File: src/rtl/temp_f2c_converter.sv
// temp_f2c_converter: 8-bit unsigned Fahrenheit to signed 8-bit Celsius,
// C = (F - 32) * 5 / 9, using a bit-serial restoring divider behind
// valid/ready handshakes. The result is also presented as sign + magnitude
// for the seven-segment display driver.
//
// state | meaning
// IDLE  | ready for a new Fahrenheit sample
// PREP  | form (F-32)*5, latch sign, build dividend, clear remainder
// DIV   | one restoring-division quotient bit per cycle, 12 cycles
// DONE  | result valid, held until out_ready
module temp_f2c_converter #(
    parameter int ROUND_NEAREST = 1
) (
    input  logic       clk,
    input  logic       rst,
    input  logic       in_valid,
    output logic       in_ready,
    input  logic [7:0] in_fahr,
    output logic       out_valid,
    input  logic       out_ready,
    output logic [7:0] out_celsius,
    output logic       out_neg,
    output logic [6:0] out_mag
);

    typedef enum logic [1:0] {IDLE, PREP, DIV, DONE} state_t;

    // Adding half the divisor to 2*mag turns the truncating divide by 18
    // into round-to-nearest of mag/9.
    localparam logic [11:0] RND = (ROUND_NEAREST != 0) ? 12'd9 : 12'd0;

    state_t      state_q, state_d;
    logic [7:0]  fahr_q, fahr_d;
    logic        sign_q, sign_d;
    logic [11:0] dvd_q, dvd_d;
    logic [4:0]  rem_q, rem_d;
    // Quotient never exceeds 124, so before the final bit arrives it fits in 6 bits.
    logic [5:0]  quo_q, quo_d;
    logic [3:0]  cnt_q, cnt_d;
    logic [7:0]  cel_q, cel_d;
    logic        neg_q, neg_d;
    logic [6:0]  mag_q, mag_d;

    logic [11:0] num_w;
    logic [11:0] abs_w;
    logic [5:0]  trial_w;
    logic        qbit_w;
    logic [4:0]  rem_next_w;
    logic [6:0]  q_fin_w;
    logic        neg_fin_w;

    // State register and datapath flops; reset aborts any conversion in flight.
    always_ff @(posedge clk or posedge rst) begin
        if (rst) begin
            state_q <= IDLE;
            fahr_q  <= 8'd0;
            sign_q  <= 1'b0;
            dvd_q   <= 12'd0;
            rem_q   <= 5'd0;
            quo_q   <= 6'd0;
            cnt_q   <= 4'd0;
            cel_q   <= 8'd0;
            neg_q   <= 1'b0;
            mag_q   <= 7'd0;
        end else begin
            state_q <= state_d;
            fahr_q  <= fahr_d;
            sign_q  <= sign_d;
            dvd_q   <= dvd_d;
            rem_q   <= rem_d;
            quo_q   <= quo_d;
            cnt_q   <= cnt_d;
            cel_q   <= cel_d;
            neg_q   <= neg_d;
            mag_q   <= mag_d;
        end
    end

    // Next-state logic.
    always_comb begin
        state_d = state_q;
        case (state_q)
            IDLE: if (in_valid) state_d = PREP;
            PREP: state_d = DIV;
            DIV:  if (cnt_q == 4'd0) state_d = DONE;
            DONE: if (out_ready) state_d = IDLE;
            default: state_d = IDLE;
        endcase
    end

    // Handshake outputs decoded from the state.
    always_comb begin
        in_ready  = (state_q == IDLE);
        out_valid = (state_q == DONE);
    end

    // Arithmetic: scaled difference, one restoring-divide step, final sign fix-up.
    always_comb begin
        // 12-bit wrap-around arithmetic; -160..1115 fits as signed 12-bit.
        num_w      = ({4'd0, fahr_q} - 12'd32) * 12'd5;
        abs_w      = num_w[11] ? (12'd0 - num_w) : num_w;
        trial_w    = {rem_q, dvd_q[11]};
        qbit_w     = (trial_w >= 6'd18);
        // trial - 18 is at most 17 whenever it is taken, so 5 bits suffice.
        rem_next_w = qbit_w ? (trial_w[4:0] - 5'd18) : trial_w[4:0];
        q_fin_w    = {quo_q, qbit_w};
        neg_fin_w  = sign_q & (q_fin_w != 7'd0);
    end

    // Datapath register updates per state.
    always_comb begin
        fahr_d = fahr_q;
        sign_d = sign_q;
        dvd_d  = dvd_q;
        rem_d  = rem_q;
        quo_d  = quo_q;
        cnt_d  = cnt_q;
        cel_d  = cel_q;
        neg_d  = neg_q;
        mag_d  = mag_q;
        case (state_q)
            IDLE: begin
                if (in_valid) fahr_d = in_fahr;
            end
            PREP: begin
                sign_d = num_w[11];
                dvd_d  = (abs_w << 1) + RND;
                rem_d  = 5'd0;
                quo_d  = 6'd0;
                cnt_d  = 4'd11;
            end
            DIV: begin
                rem_d = rem_next_w;
                quo_d = {quo_q[4:0], qbit_w};
                dvd_d = dvd_q << 1;
                cnt_d = cnt_q - 4'd1;
                // Result registers load on the last divide step so they are
                // valid on entry to DONE and persist after the handshake.
                if (cnt_q == 4'd0) begin
                    mag_d = q_fin_w;
                    neg_d = neg_fin_w;
                    cel_d = neg_fin_w ? (8'd0 - {1'b0, q_fin_w}) : {1'b0, q_fin_w};
                end
            end
            default: ;
        endcase
    end

    assign out_celsius = cel_q;
    assign out_neg     = neg_q;
    assign out_mag     = mag_q;

endmodule
File: config.mk
export PLATFORM = asap7
export DESIGN_NAME = temp_f2c_converter
export DESIGN_NICKNAME = d
export VERILOG_FILES = /design/src/rtl/temp_f2c_converter.sv
export SDC_FILE = /design/constraint.sdc
export NUM_CORES = 1
export LEC_CHECK = 0
export BUFFER_PORTS_ARGS = -buffer_cell BUFx2_ASAP7_75t_R
export CAP_MARGIN = 10
export CORE_ASPECT_RATIO = 1.25
export CORE_UTILIZATION = 60
export CORNER = TC
export CTS_BUF_LIST = BUFx2_ASAP7_75t_R
export CTS_CLUSTER_DIAMETER = 10
export DETAILED_ROUTE_END_ITERATION = 12
export GPL_TIMING_DRIVEN = 1
export PLACE_DENSITY = 0.92
export SLEW_MARGIN = 0
export SYNTH_ARGS = -nofsm -noshare
export SYNTH_HDL_FRONTEND = slang
export SYNTH_SLANG_ARGS = --single-unit
File: constraint.sdc
# times in ps, capacitances in fF
create_clock -name clk -period 1470 [get_ports clk]
set_input_delay 147 -clock clk [delete_from_list [all_inputs] [get_ports clk]]
set_output_delay 147 -clock clk [all_outputs]
set_load 10 [all_outputs]
==> impl_metrics.py, run 1 <==
metrics = {
    "setup_path": {
        "r2r_start": "fahr_q[3]",
        "critPathLaunchType": "flop",
        "end_kind": "flop",
        "worstPathRequired_ps": 1527,
        "worstSetupPathType": "reg2reg",
        "crit_start": "fahr_q[3]",
        "critPathArrivalTime_ps": 686,
        "worstPathMaxFanout": 8,
    },
    "logic_synthesis": {
        "postSynthAreaPerCell_um2": 0.132,
        "synth-seq-cells": 52,
        "synth_area_um2": 52.8,
        "synth.area.top_cells": "DFFASRHQNx1 37%, AO21x1 8.1%, OA21x2 6.0%",
        "ys_async_sr_fraction_pct": 100,
        "synth_top_area_share_pct": 37.3,
        "synth-adder-area-share_pct": 1.41,
        "synth_compound_area_share_pct": 27.7,
        "synthCells": 399,
        "ys_seq_area_share_pct": 37.3,
        "ys_warn_count": 1,
        "synthFlopType": "DFFASRHQNx1",
        "post_synth_xor_area_fraction_pct": 7.04,
        "synth_comb_area_leader": "compound AO/OA/AOI/OAI gates",
        "synth_top_cell_by_area": "DFFASRHQNx1",
        "synth-simple-area-share_pct": 18.6,
        "ys_types": 39,
    },
    "routing": {
        "postRouteAntennaNets": 0,
        "first_pass_iters": 4,
        "drc": 0,
        "wl_per_cell_um": 1.58,
        "via_count": 3555,
        "via_per_inst": 6.63,
        "wl_m2_um": 288,
        "wirelength_um": 847,
        "wl_m3_um": 481,
        "top_layer": "M5",
        "wl_m4_um": 65,
        "drt_iter0_drc": 73,
    },
    "pwr": {
        "pwr_density_cell_nw_per_um2": 6460,
        "p_leak_nw": 37.0,
        "irDropWorstVdd_v": 0.00185,
    },
    "layout": {
        "final_cell_mix": "52 x DFFASRHQNx1, 52 x TIEHIx1, 49 x AO21x1",
        "diodes": 0,
        "stdcell_count": 536,
        "finalNetCount": 475,
        "area_delta_synth_final_pct": 9.67,
        "drive_above_1_share_pct": 32.0,
    },
    "job": {
        "maxCapViolCount": 0,
    },
    "timing": {
        "rsz0062_at_grt": "false",
        "slew_headroom_pct": 28.4,
        "tightest_slew_ps": 229,
        "hold_viol": 0,
        "setup_violations": 0,
        "slew_viol_final": 0,
        "finalHoldWorstSlack_ps": 55.3,
        "max_freq_ghz": 1.59,
        "layout_min_cycle_time_ps": 630,
        "finClkSkew_ps": 5.76,
        "fin_setup_tns_ps": 0,
        "finalCritPeriodShare_pct": 42.8,
        "fin_ws_ps": 840,
    },
    "floorplanning": {
        "die_w_um": 10.4,
        "io_pins": 30,
        "rows": 38,
        "dieArea_um2": 130,
        "die_h_um": 12.5,
        "start_util_pct": 61.9,
        "core-area_um2": 85.3,
    },
    "grt": {
        "first_global_vias": 3347,
        "grt_max_degree": 53,
        "grt.total_usage_pct": 8.33,
        "grt_pass1_wl_mm": 1.44,
        "grt_overflow": 0,
    },
    "clock_tree": {
        "clock_tree.htree_level_count": 2,
        "clock_sinks": 52,
        "cts_buffers": 5,
        "cts_tree": "done",
        "cts_setup_buffers": 0,
        "cts_root_buf": "BUFx2",
        "insertion_delay_ps": 58,
        "cts.clk_slew.worst_paths_ps": 46,
        "clock_path_buffers": 2,
        "cts-hold-fix-buffers": 0,
        "post_cts_resized": 0,
    },
    "place": {
        "pre_cts_ws_ps": 851,
        "hpwl_um": 619,
        "gp_congestion": 0.546,
        "io_buffers": 29,
        "place_inst": 529,
    },
    "worst_hold_path": {
        "hold_path.class": "reg2reg",
        "min_from": "out_celsius[7]",
    },
    "run_status": {
        "status": "finished, final reports clean",
    },
}
[path summary, 6_finish.rpt]
check                            endpoint  slack, ps  cells past startpoint
setup reg to reg                dvd_q[10]        840                     16
hold / removal             out_celsius[7]         55                      1
max in group asynchronous        dvd_q[4]       1286                      2
setup / recovery                dvd_q[10]        840                     16
min in group asynchronous      out_mag[1]        137                      2
hold reg to reg            out_celsius[7]         55                      1
[cell type report]
type	count	area (um^2)
clock buffer	5	0.365
clock inverter	2	0.146
fill	445	27.4
inverter	46	2.03
multi-input combinational	272	28.9
sequential	52	19.7
tap	76	2.22
tie	52	2.27
timing repair buffer	31	2.29
[synth_stat cells (3+ instances only)]
cell / instances
DFFASRHQNx1: 52
AO21x1: 49
INVx1: 46
OA21x2: 31
NAND2x1: 27
BUFx2: 24
NOR2x1: 24
OA211x2: 19
AND2x2: 15
OR2x2: 14
XNOR2x2: 14
AOI21x1: 11
AND3x1: 10
OR3x1: 10
OAI21x1: 7
XOR2x2: 7
AND4x1: 4
AO32x1: 4
AO22x1: 3
BUFx3: 3
FAx1: 3
OA31x2: 3
OAI22x1: 3
[power breakdown]
group          leakage (nW)  switching, mW  internal [mW]
sequential             8.99         0.0253         0.0697
combinational          27.5          0.133          0.128
clock                 0.495         0.0131        0.00403
[metal layers]
| layer | up-vias | GRT usage [%] |
|---|---|---|
| M5 | 0 | 1.62 |
| M7 | - | 0 |
| M1 | 1397 | - |
| M4 | 12 | 1.98 |
| M2 | 1961 | 16.4 |
| M3 | 185 | 20.0 |
| M6 | 0 | 0 |
[through the flow]
step | util, % | power, mW | area [um^2]
after floorplan | - | 0.339 | 55.0
after CTS | 67.8 | 0.374 | 57.9
after detailed placement | 67.2 | 0.357 | 57.4
after global placement | 67.2 | 0.352 | 57.4
final | 67.8 | 0.374 | 57.9
after global routing | 67.8 | 0.388 | 57.9
[flip-flops by register name, summed over array words and instances, names as in the netlist]
register and count:
quo_q 6, state_q 2, sign_q 1, fahr_q 8
out_mag 6, cnt_q 4, out_celsius 8, dvd_q 12
rem_q 5
[critical path: stages, from the launching register on]
cell         delay [ps]
DFFASRHQNx1          97
XNOR2x1              40
NOR3x1               20
INVx1                16
FAx1                 54
NAND2x1              21
OA21x2               30
OA211x2              35
OR3x1                28
OA211x2              40
FAx1                 57
NOR2x1               22
AO32x1               39
OR2x2                27
OA211x2              40
AO21x1               23
OA211x2              36
[logic make-up (layout without fill, tap and decap cells)]
logic type	Yosys count	count (layout)
buf+inv	74	84
xor+xnor	23	23
flops	52	52
fa+ha+maj	4	4
simple gates	109	109
compound gates	136	136
other cells	1	52
(Power assumes the default switching activity.)
==> inputs of run 2 (changes only) <==
--- a/config.mk
+++ b/config.mk
@@ -5,16 +5,17 @@
 export SDC_FILE = /design/constraint.sdc
 export NUM_CORES = 1
 export LEC_CHECK = 0
+export ABC_AREA = 1
 export BUFFER_PORTS_ARGS = -buffer_cell BUFx2_ASAP7_75t_R
 export CAP_MARGIN = 10
 export CORE_ASPECT_RATIO = 1.25
-export CORE_UTILIZATION = 60
+export CORE_UTILIZATION = 56
 export CORNER = TC
 export CTS_BUF_LIST = BUFx2_ASAP7_75t_R
 export CTS_CLUSTER_DIAMETER = 10
 export DETAILED_ROUTE_END_ITERATION = 12
 export GPL_TIMING_DRIVEN = 1
-export PLACE_DENSITY = 0.92
+export PLACE_DENSITY = 0.91
 export SLEW_MARGIN = 0
 export SYNTH_ARGS = -nofsm -noshare
 export SYNTH_HDL_FRONTEND = slang
==> constraint.sdc (replaced) <==
# times in ps, capacitances in fF
create_clock -name clk -period 520 [get_ports clk]
set_input_delay 52 -clock clk [delete_from_list [all_inputs] [get_ports clk]]
set_output_delay 52 -clock clk [all_outputs]
set_load 10 [all_outputs]
==> run 2 against run 1 <==
Effect of this change: worst setup slack worse by 780 ps; worst hold slack got worse by 38 ps; sequential share of layout area rose by 2.0 points; register-to-register slack got worse by 780 ps; critical endpoint unchanged; highest routed layer unchanged.
==> impl_metrics.py, run 2 <==
metrics = {
    "logic_synthesis": {
        "ys_seq_area_share_pct": 40.8,
        "ys_warn_count": 1,
        "synthCells": 343,
        "ys_async_sr_fraction_pct": 100,
        "synth.most_common_cell": "INVx1",
        "synth_top_cell_by_area": "DFFASRHQNx1",
        "synthFlopType": "DFFASRHQNx1",
        "synth_area_um2": 48.3,
        "netlist_top_cells_count": "60 x INVx1, 52 x DFFASRHQNx1, 38 x NOR2x1",
        "synth_top_area_share_pct": 40.8,
        "ys_types": 42,
        "synth.area.top_cells": "DFFASRHQNx1 41%, NOR2x1 6.9%, AO21x1 6.5%",
        "postSynthAreaPerCell_um2": 0.141,
        "synth-seq-cells": 52,
    },
    "setup_path": {
        "critPathArrivalTime_ps": 506,
        "worst_r2r_path_depth": 14,
        "slowest_delay_ps": 109,
        "worstPathMaxFanout": 8,
        "worstSetupPathType": "reg2reg",
        "end_kind": "flop",
        "critPathLaunchType": "flop",
        "cp_common_cell": "NOR2x1",
        "critPathSlowestCell": "DFFASRHQNx1",
        "worstPathRequired_ps": 563,
        "crit_path_cell_trace": "XOR2x1, NAND2x2, FAx1, MAJx2, AOI21x1, FAx1, INVx1, NOR2x1, NOR2x1, AND3x1, INVx1, NOR3x1, NOR2x1, OAI21x1",
    },
    "layout": {
        "multi_input_area_um2": 23.7,
        "diodes": 0,
        "final_common_cell": "INVx1",
        "nFillCells": 409,
        "largest_reg_flops": 12,
        "stdcell_count": 500,
        "drive_above_1_share_pct": 23.6,
        "largest-register": "dvd_q",
        "area_delta_synth_final_pct": 13.2,
        "finalNetCount": 438,
        "final_cell_mix": "59 x INVx1, 52 x DFFASRHQNx1, 52 x TIEHIx1",
        "register_area_um2": 19.7,
    },
    "timing": {
        "setup_violations": 0,
        "slew_viol_final": 0,
        "slew_headroom_pct": 28.6,
        "tightest_slew_ps": 229,
        "finClkSkew_ps": 7.15,
        "hold_viol": 0,
        "fin_setup_tns_ps": 0,
        "max_freq_ghz": 2.16,
        "rsz0062_at_grt": "false",
        "finalCritPeriodShare_pct": 89.0,
        "fin_ws_ps": 57.3,
        "layout_min_cycle_time_ps": 463,
    },
    "place": {
        "io_buffers": 29,
        "gp_congestion": 0.542,
        "pre_cts_ws_ps": 64.8,
        "hpwl_um": 546,
        "place_inst": 484,
    },
    "clock_tree": {
        "cts_tree": "done",
        "cts.clk_slew.worst_paths_ps": 52,
        "clock_path_buffers": 2,
        "insertion_delay_ps": 62,
        "cts_buffers": 5,
        "post_cts_resized": 0,
        "clock_tree.htree_level_count": 2,
        "cts_root_buf": "BUFx2",
        "clock_sinks": 52,
    },
    "floorplanning": {
        "die_w_um": 10.3,
        "rows": 38,
        "dieArea_um2": 128,
        "start_util_pct": 57.0,
        "core-area_um2": 84.8,
        "io_pins": 30,
        "die_h_um": 12.4,
    },
    "grt": {
        "grt_overflow": 0,
        "grt.total_usage_pct": 7.05,
        "first_global_vias": 2775,
        "grt_pass1_wl_mm": 1.21,
        "grt_max_degree": 53,
    },
    "worst_hold_path": {
        "worst_hold_path.num_cells": 3,
        "hold_path.class": "in2reg",
    },
    "routing": {
        "drt_iter0_drc": 88,
        "postRouteAntennaNets": 0,
        "wl_m3_um": 405,
        "drc": 0,
        "wl_per_cell_um": 1.42,
        "via_count": 2970,
        "via_per_inst": 5.94,
        "wl_m2_um": 241,
        "first_pass_iters": 4,
        "wirelength_um": 710,
        "wl_m4_um": 53,
    },
    "pwr": {
        "p_leak_nw": 35.2,
        "pwr_density_cell_nw_per_um2": 16200,
        "irDropWorstVdd_v": 0.00537,
        "total_power_mw": 0.887,
    },
    "run_status": {
        "status": "finished, final reports clean",
    },
    "job": {
        "maxCapViolCount": 0,
    },
}
-- run 2: cell count changes after synthesis, sizes merged, moves of 13 or more --
cell   previous run  this run
AO21             50        37
OA21             31         6
OA211            19         0
OR2              14         1
INV              46        66
NOR2             24        39
-- run 2: area by class of cell --
| cell class | instances | area share (%) |
|---|---|---|
| clock buffers | 5 | 0.667 |
| tie cells | 52 | 4.16 |
| inverters | 66 | 5.52 |
| repair buffers | 39 | 5.25 |
| flip-flops and latches | 52 | 36.1 |
| well taps | 76 | 4.05 |
| multi-input cells | 207 | 43.3 |
| clock inverters | 3 | 0.987 |
-- run 2: kinds of logic (layout without fill, tap and decap cells) --
family                     after synthesis  in the layout  share of synthesized area, %
AOI/OAI and AO/OA                       89             89                          20.2
xor gates and xnor gates                26             26                          8.84
adders and majority gates                4              4                          1.54
buffers and inverters                   83            113                          10.1
DFF                                     52             52                          40.8
other                                    1             52                        0.0906
and+or+nand+nor                         88             88                          18.4
-- run 2: power by group --
part | switching (mW) | total (mW) | internal, mW | leakage (nW)
combinational | 0.357 | 0.624 | 0.267 | 26.2
clock | 0.0432 | 0.0574 | 0.0142 | 0.748
sequential | 0.0495 | 0.206 | 0.157 | 8.22
total | 0.450 | 0.887 | 0.438 | 35.2
-- run 2: worst paths after layout --
check,startpoint,to,slack [ps]
setup / recovery,fahr_q[1],dvd_q[10],57
hold / removal,in_fahr[4],fahr_q[4],17
setup reg to reg,fahr_q[1],dvd_q[10],57
hold reg to reg,out_celsius[0],out_celsius[0],56
max in group asynchronous,rst,dvd_q[10],438
min in group asynchronous,rst,rem_q[2],33
-- run 2: layer usage --
metal	vias to the layer above	GRT usage, %	share of wire [%]
M1	1175	-	-
M2	1643	14.5	34
M3	142	16.4	57
M4	10	1.65	7.5
M5	0	1.46	1.4
M6	0	0	0
M7	-	0	0
-- run 2: metrics by stage --
step | area (um^2) | hold WS, ps | util [%]
2_1_floorplan | 50.5 | 56.1 | -
3_3_place_gp | 53.2 | 58.5 | 62.7
3_5_place_dp | 53.2 | 59.0 | 62.7
4_1_cts | 54.2 | 0.0455 | 63.9
5_1_grt | 54.7 | 13.9 | 64.5
6_report | 54.7 | 17.3 | 64.5
-- run 2: worst max-delay path, delay by kind of cell (launching register included) --
| family | cells | cell delay, ps |
|---|---|---|
| AND/OR/NAND/NOR | 6 | 135 |
| flip-flops | 1 | 109 |
| adder cells (fa/ha/maj) | 3 | 94 |
| XOR/XNOR | 1 | 43 |
| buffers and inverters | 2 | 33 |
| AO/OA/AOI/OAI | 2 | 29 |
-- run 2: repair_timing --
item	4_1_cts	5_1_grt
endpoints found under the setup margin	0	0
hold buffers	1	7
hold endpoints to repair	1	7
setup buffers	0	0
==> inputs of run 3 (changes only) <==
--- a/config.mk
+++ b/config.mk
@@ -9,13 +9,13 @@
 export BUFFER_PORTS_ARGS = -buffer_cell BUFx2_ASAP7_75t_R
 export CAP_MARGIN = 10
 export CORE_ASPECT_RATIO = 1.25
-export CORE_UTILIZATION = 56
+export CORE_UTILIZATION = 60
 export CORNER = TC
 export CTS_BUF_LIST = BUFx2_ASAP7_75t_R
 export CTS_CLUSTER_DIAMETER = 10
 export DETAILED_ROUTE_END_ITERATION = 12
 export GPL_TIMING_DRIVEN = 1
-export PLACE_DENSITY = 0.91
+export PLACE_DENSITY = 0.93
 export SLEW_MARGIN = 0
 export SYNTH_ARGS = -nofsm -noshare
 export SYNTH_HDL_FRONTEND = slang
==> constraint.sdc (replaced) <==
# times in ps, capacitances in fF
create_clock -name clk -period 451 [get_ports clk]
set_input_delay 45.1 -clock clk [delete_from_list [all_inputs] [get_ports clk]]
set_output_delay 45.1 -clock clk [all_outputs]
set_load 10 [all_outputs]
==> run 3 against run 2 <==
Effect of this change: sequential power up 9.7%; sequential cell count unchanged; critical path type unchanged; via count up 1.8%; clock-buffer cell count up 1; worst hold slack worse by 2.7 ps; cell count up 0.60%; highest routed layer unchanged; routed wire length grew 4.2%.
==> impl_metrics.py, run 3 (synthesis gave the netlist of run 2 again) <==
metrics = {
    "clock_tree": {
        "cts_setup_buffers": 0,
        "cts_buffers": 5,
        "clock_sinks": 52,
        "cts.clk_slew.worst_paths_ps": 47,
        "cts_root_buf": "BUFx2",
        "insertion_delay_ps": 59,
        "clock_tree.htree_level_count": 2,
        "post_cts_resized": 0,
        "clock_path_buffers": 2,
        "cts_tree": "done",
    },
    "pwr": {
        "p_clk_share_pct": 5.6,
        "p_switching_mw": 0.518,
        "p_leak_nw": 35.8,
        "pwr_density_cell_nw_per_um2": 18800,
        "irDropWorstVdd_v": 0.00618,
        "switching_share_pct": 50.1,
        "comb_power_share_pct": 72.6,
        "internal_power_mw": 0.515,
        "total_power_mw": 1.03,
        "p_seq_share_pct": 21.8,
    },
    "layout": {
        "area_delta_synth_final_pct": 13.5,
        "multi_input_area_um2": 23.7,
        "register_area_um2": 19.7,
        "largest_reg_flops": 12,
        "largest-register": "dvd_q",
        "drive_above_1_share_pct": 24.8,
        "nFillCells": 360,
        "final_cell_mix": "59 x INVx1, 52 x DFFASRHQNx1, 52 x TIEHIx1",
        "finalNetCount": 445,
        "stdcell_count": 503,
        "diodes": 0,
        "final_common_cell": "INVx1",
    },
    "timing": {
        "rsz0062_at_grt": "false",
        "fin_setup_tns_ps": 0,
        "layout_min_cycle_time_ps": 429,
        "slew_headroom_pct": 28.2,
        "finClkSkew_ps": 6.89,
        "setup_violations": 0,
        "tightest_slew_ps": 230,
        "finalHoldWorstSlack_ps": 14.6,
        "max_freq_ghz": 2.33,
        "finalCritPeriodShare_pct": 95.1,
        "hold_viol": 0,
        "fin_ws_ps": 22.0,
        "slew_viol_final": 0,
    },
    "setup_path": {
        "critPathArrivalTime_ps": 468,
        "critPathLaunchType": "flop",
        "worstPathRequired_ps": 490,
        "worstSetupPathType": "reg2reg",
        "worstPathMaxFanout": 3,
        "end_kind": "flop",
    },
    "grt": {
        "grt_pass1_wl_mm": 1.28,
        "grt_max_degree": 53,
        "grt_overflow": 0,
        "first_global_vias": 3060,
        "grt.total_usage_pct": 7.88,
    },
    "place": {
        "hpwl_um": 581,
        "pre_cts_ws_ps": 30.6,
        "io_buffers": 29,
        "place_inst": 487,
        "gp_congestion": 0.540,
    },
    "run_status": {
        "status": "finished, final reports clean",
    },
    "routing": {
        "first_pass_iters": 3,
        "via_per_inst": 6.01,
        "postRouteAntennaNets": 0,
        "drt_iter0_drc": 87,
        "wirelength_um": 740,
        "wl_per_cell_um": 1.47,
        "drc": 0,
        "via_count": 3023,
    },
    "floorplanning": {
        "core-area_um2": 77.7,
        "io_pins": 30,
        "start_util_pct": 62.2,
        "dieArea_um2": 121,
        "die_w_um": 10.0,
        "rows": 36,
        "die_h_um": 12.0,
    },
    "worst_hold_path": {
        "hold_path.class": "in2reg",
    },
    "job": {
        "maxCapViolCount": 0,
    },
}
-- run 3: routing by layer --
metal,up-vias,global-route usage (%),routed length [um]
M3,131,19.2,439
M6,0,0,0
M7,-,0,0
M1,1189,-,-
M4,13,2.04,58
M2,1690,14.8,231
M5,0,1.70,10
-- run 3: worst paths after layout --
path / startpoint / endpoint / slack (ps) / cells past startpoint
setup / recovery: fahr_q[3] / dvd_q[10] / 22 / 14
hold reg to reg: dvd_q[11] / rem_q[0] / 50 / 1
hold / removal: in_fahr[4] / fahr_q[4] / 15 / 3
max in group asynchronous: rst / dvd_q[8] / 368 / 2
setup reg to reg: fahr_q[3] / dvd_q[10] / 22 / 14
min in group asynchronous: rst / out_mag[2] / 29 / 2
-- run 3: what timing repair did --
action / in CTS / in global routing
endpoints found under the hold margin: 8 / 0
setup endpoints to repair: 0 / 0
hold buffers: 8 / 0
-- run 3: power by group through the flow --
stage	clock (mW)	sequential (mW)	combinational [mW]
finish	0.0576	0.226	0.750
detailed placement	0	0.231	0.749
floorplan	0	0.220	0.717
global route	0.0618	0.229	0.781
CTS	0.0582	0.226	0.751
global placement	0	0.229	0.734
-- run 3: area by class of cell --
class	count	area share, %
clock buffers	6	0.798
clock inverters	2	0.266
inverters	66	5.50
multi-input cells	207	43.2
flip-flops and latches	52	35.9
well taps	72	3.83
tie cells	52	4.15
repair buffers	46	6.35
-- run 3: worst max-delay path: stages (launching register included) --
cell         delay [ps]
DFFASRHQNx1          84
XOR2x1               38
NAND2x2              22
FAx1                 34
MAJx2                40
AOI21x1              16
FAx1                 19
INVx1                19
NOR2x1               20
NOR2x1               18
AND3x1               33
INVx1                14
NOR3x1               22
NOR2x1               17
OAI21x1              14
-- run 3: per-stage QoR --
stage | area [um^2] | util (%)
after global routing | 54.8 | 70.6
after CTS | 54.8 | 70.6
final | 54.8 | 70.6
after global placement | 53.7 | 69.1
after floorplan | 50.5 | -
after detailed placement | 53.7 | 69.1
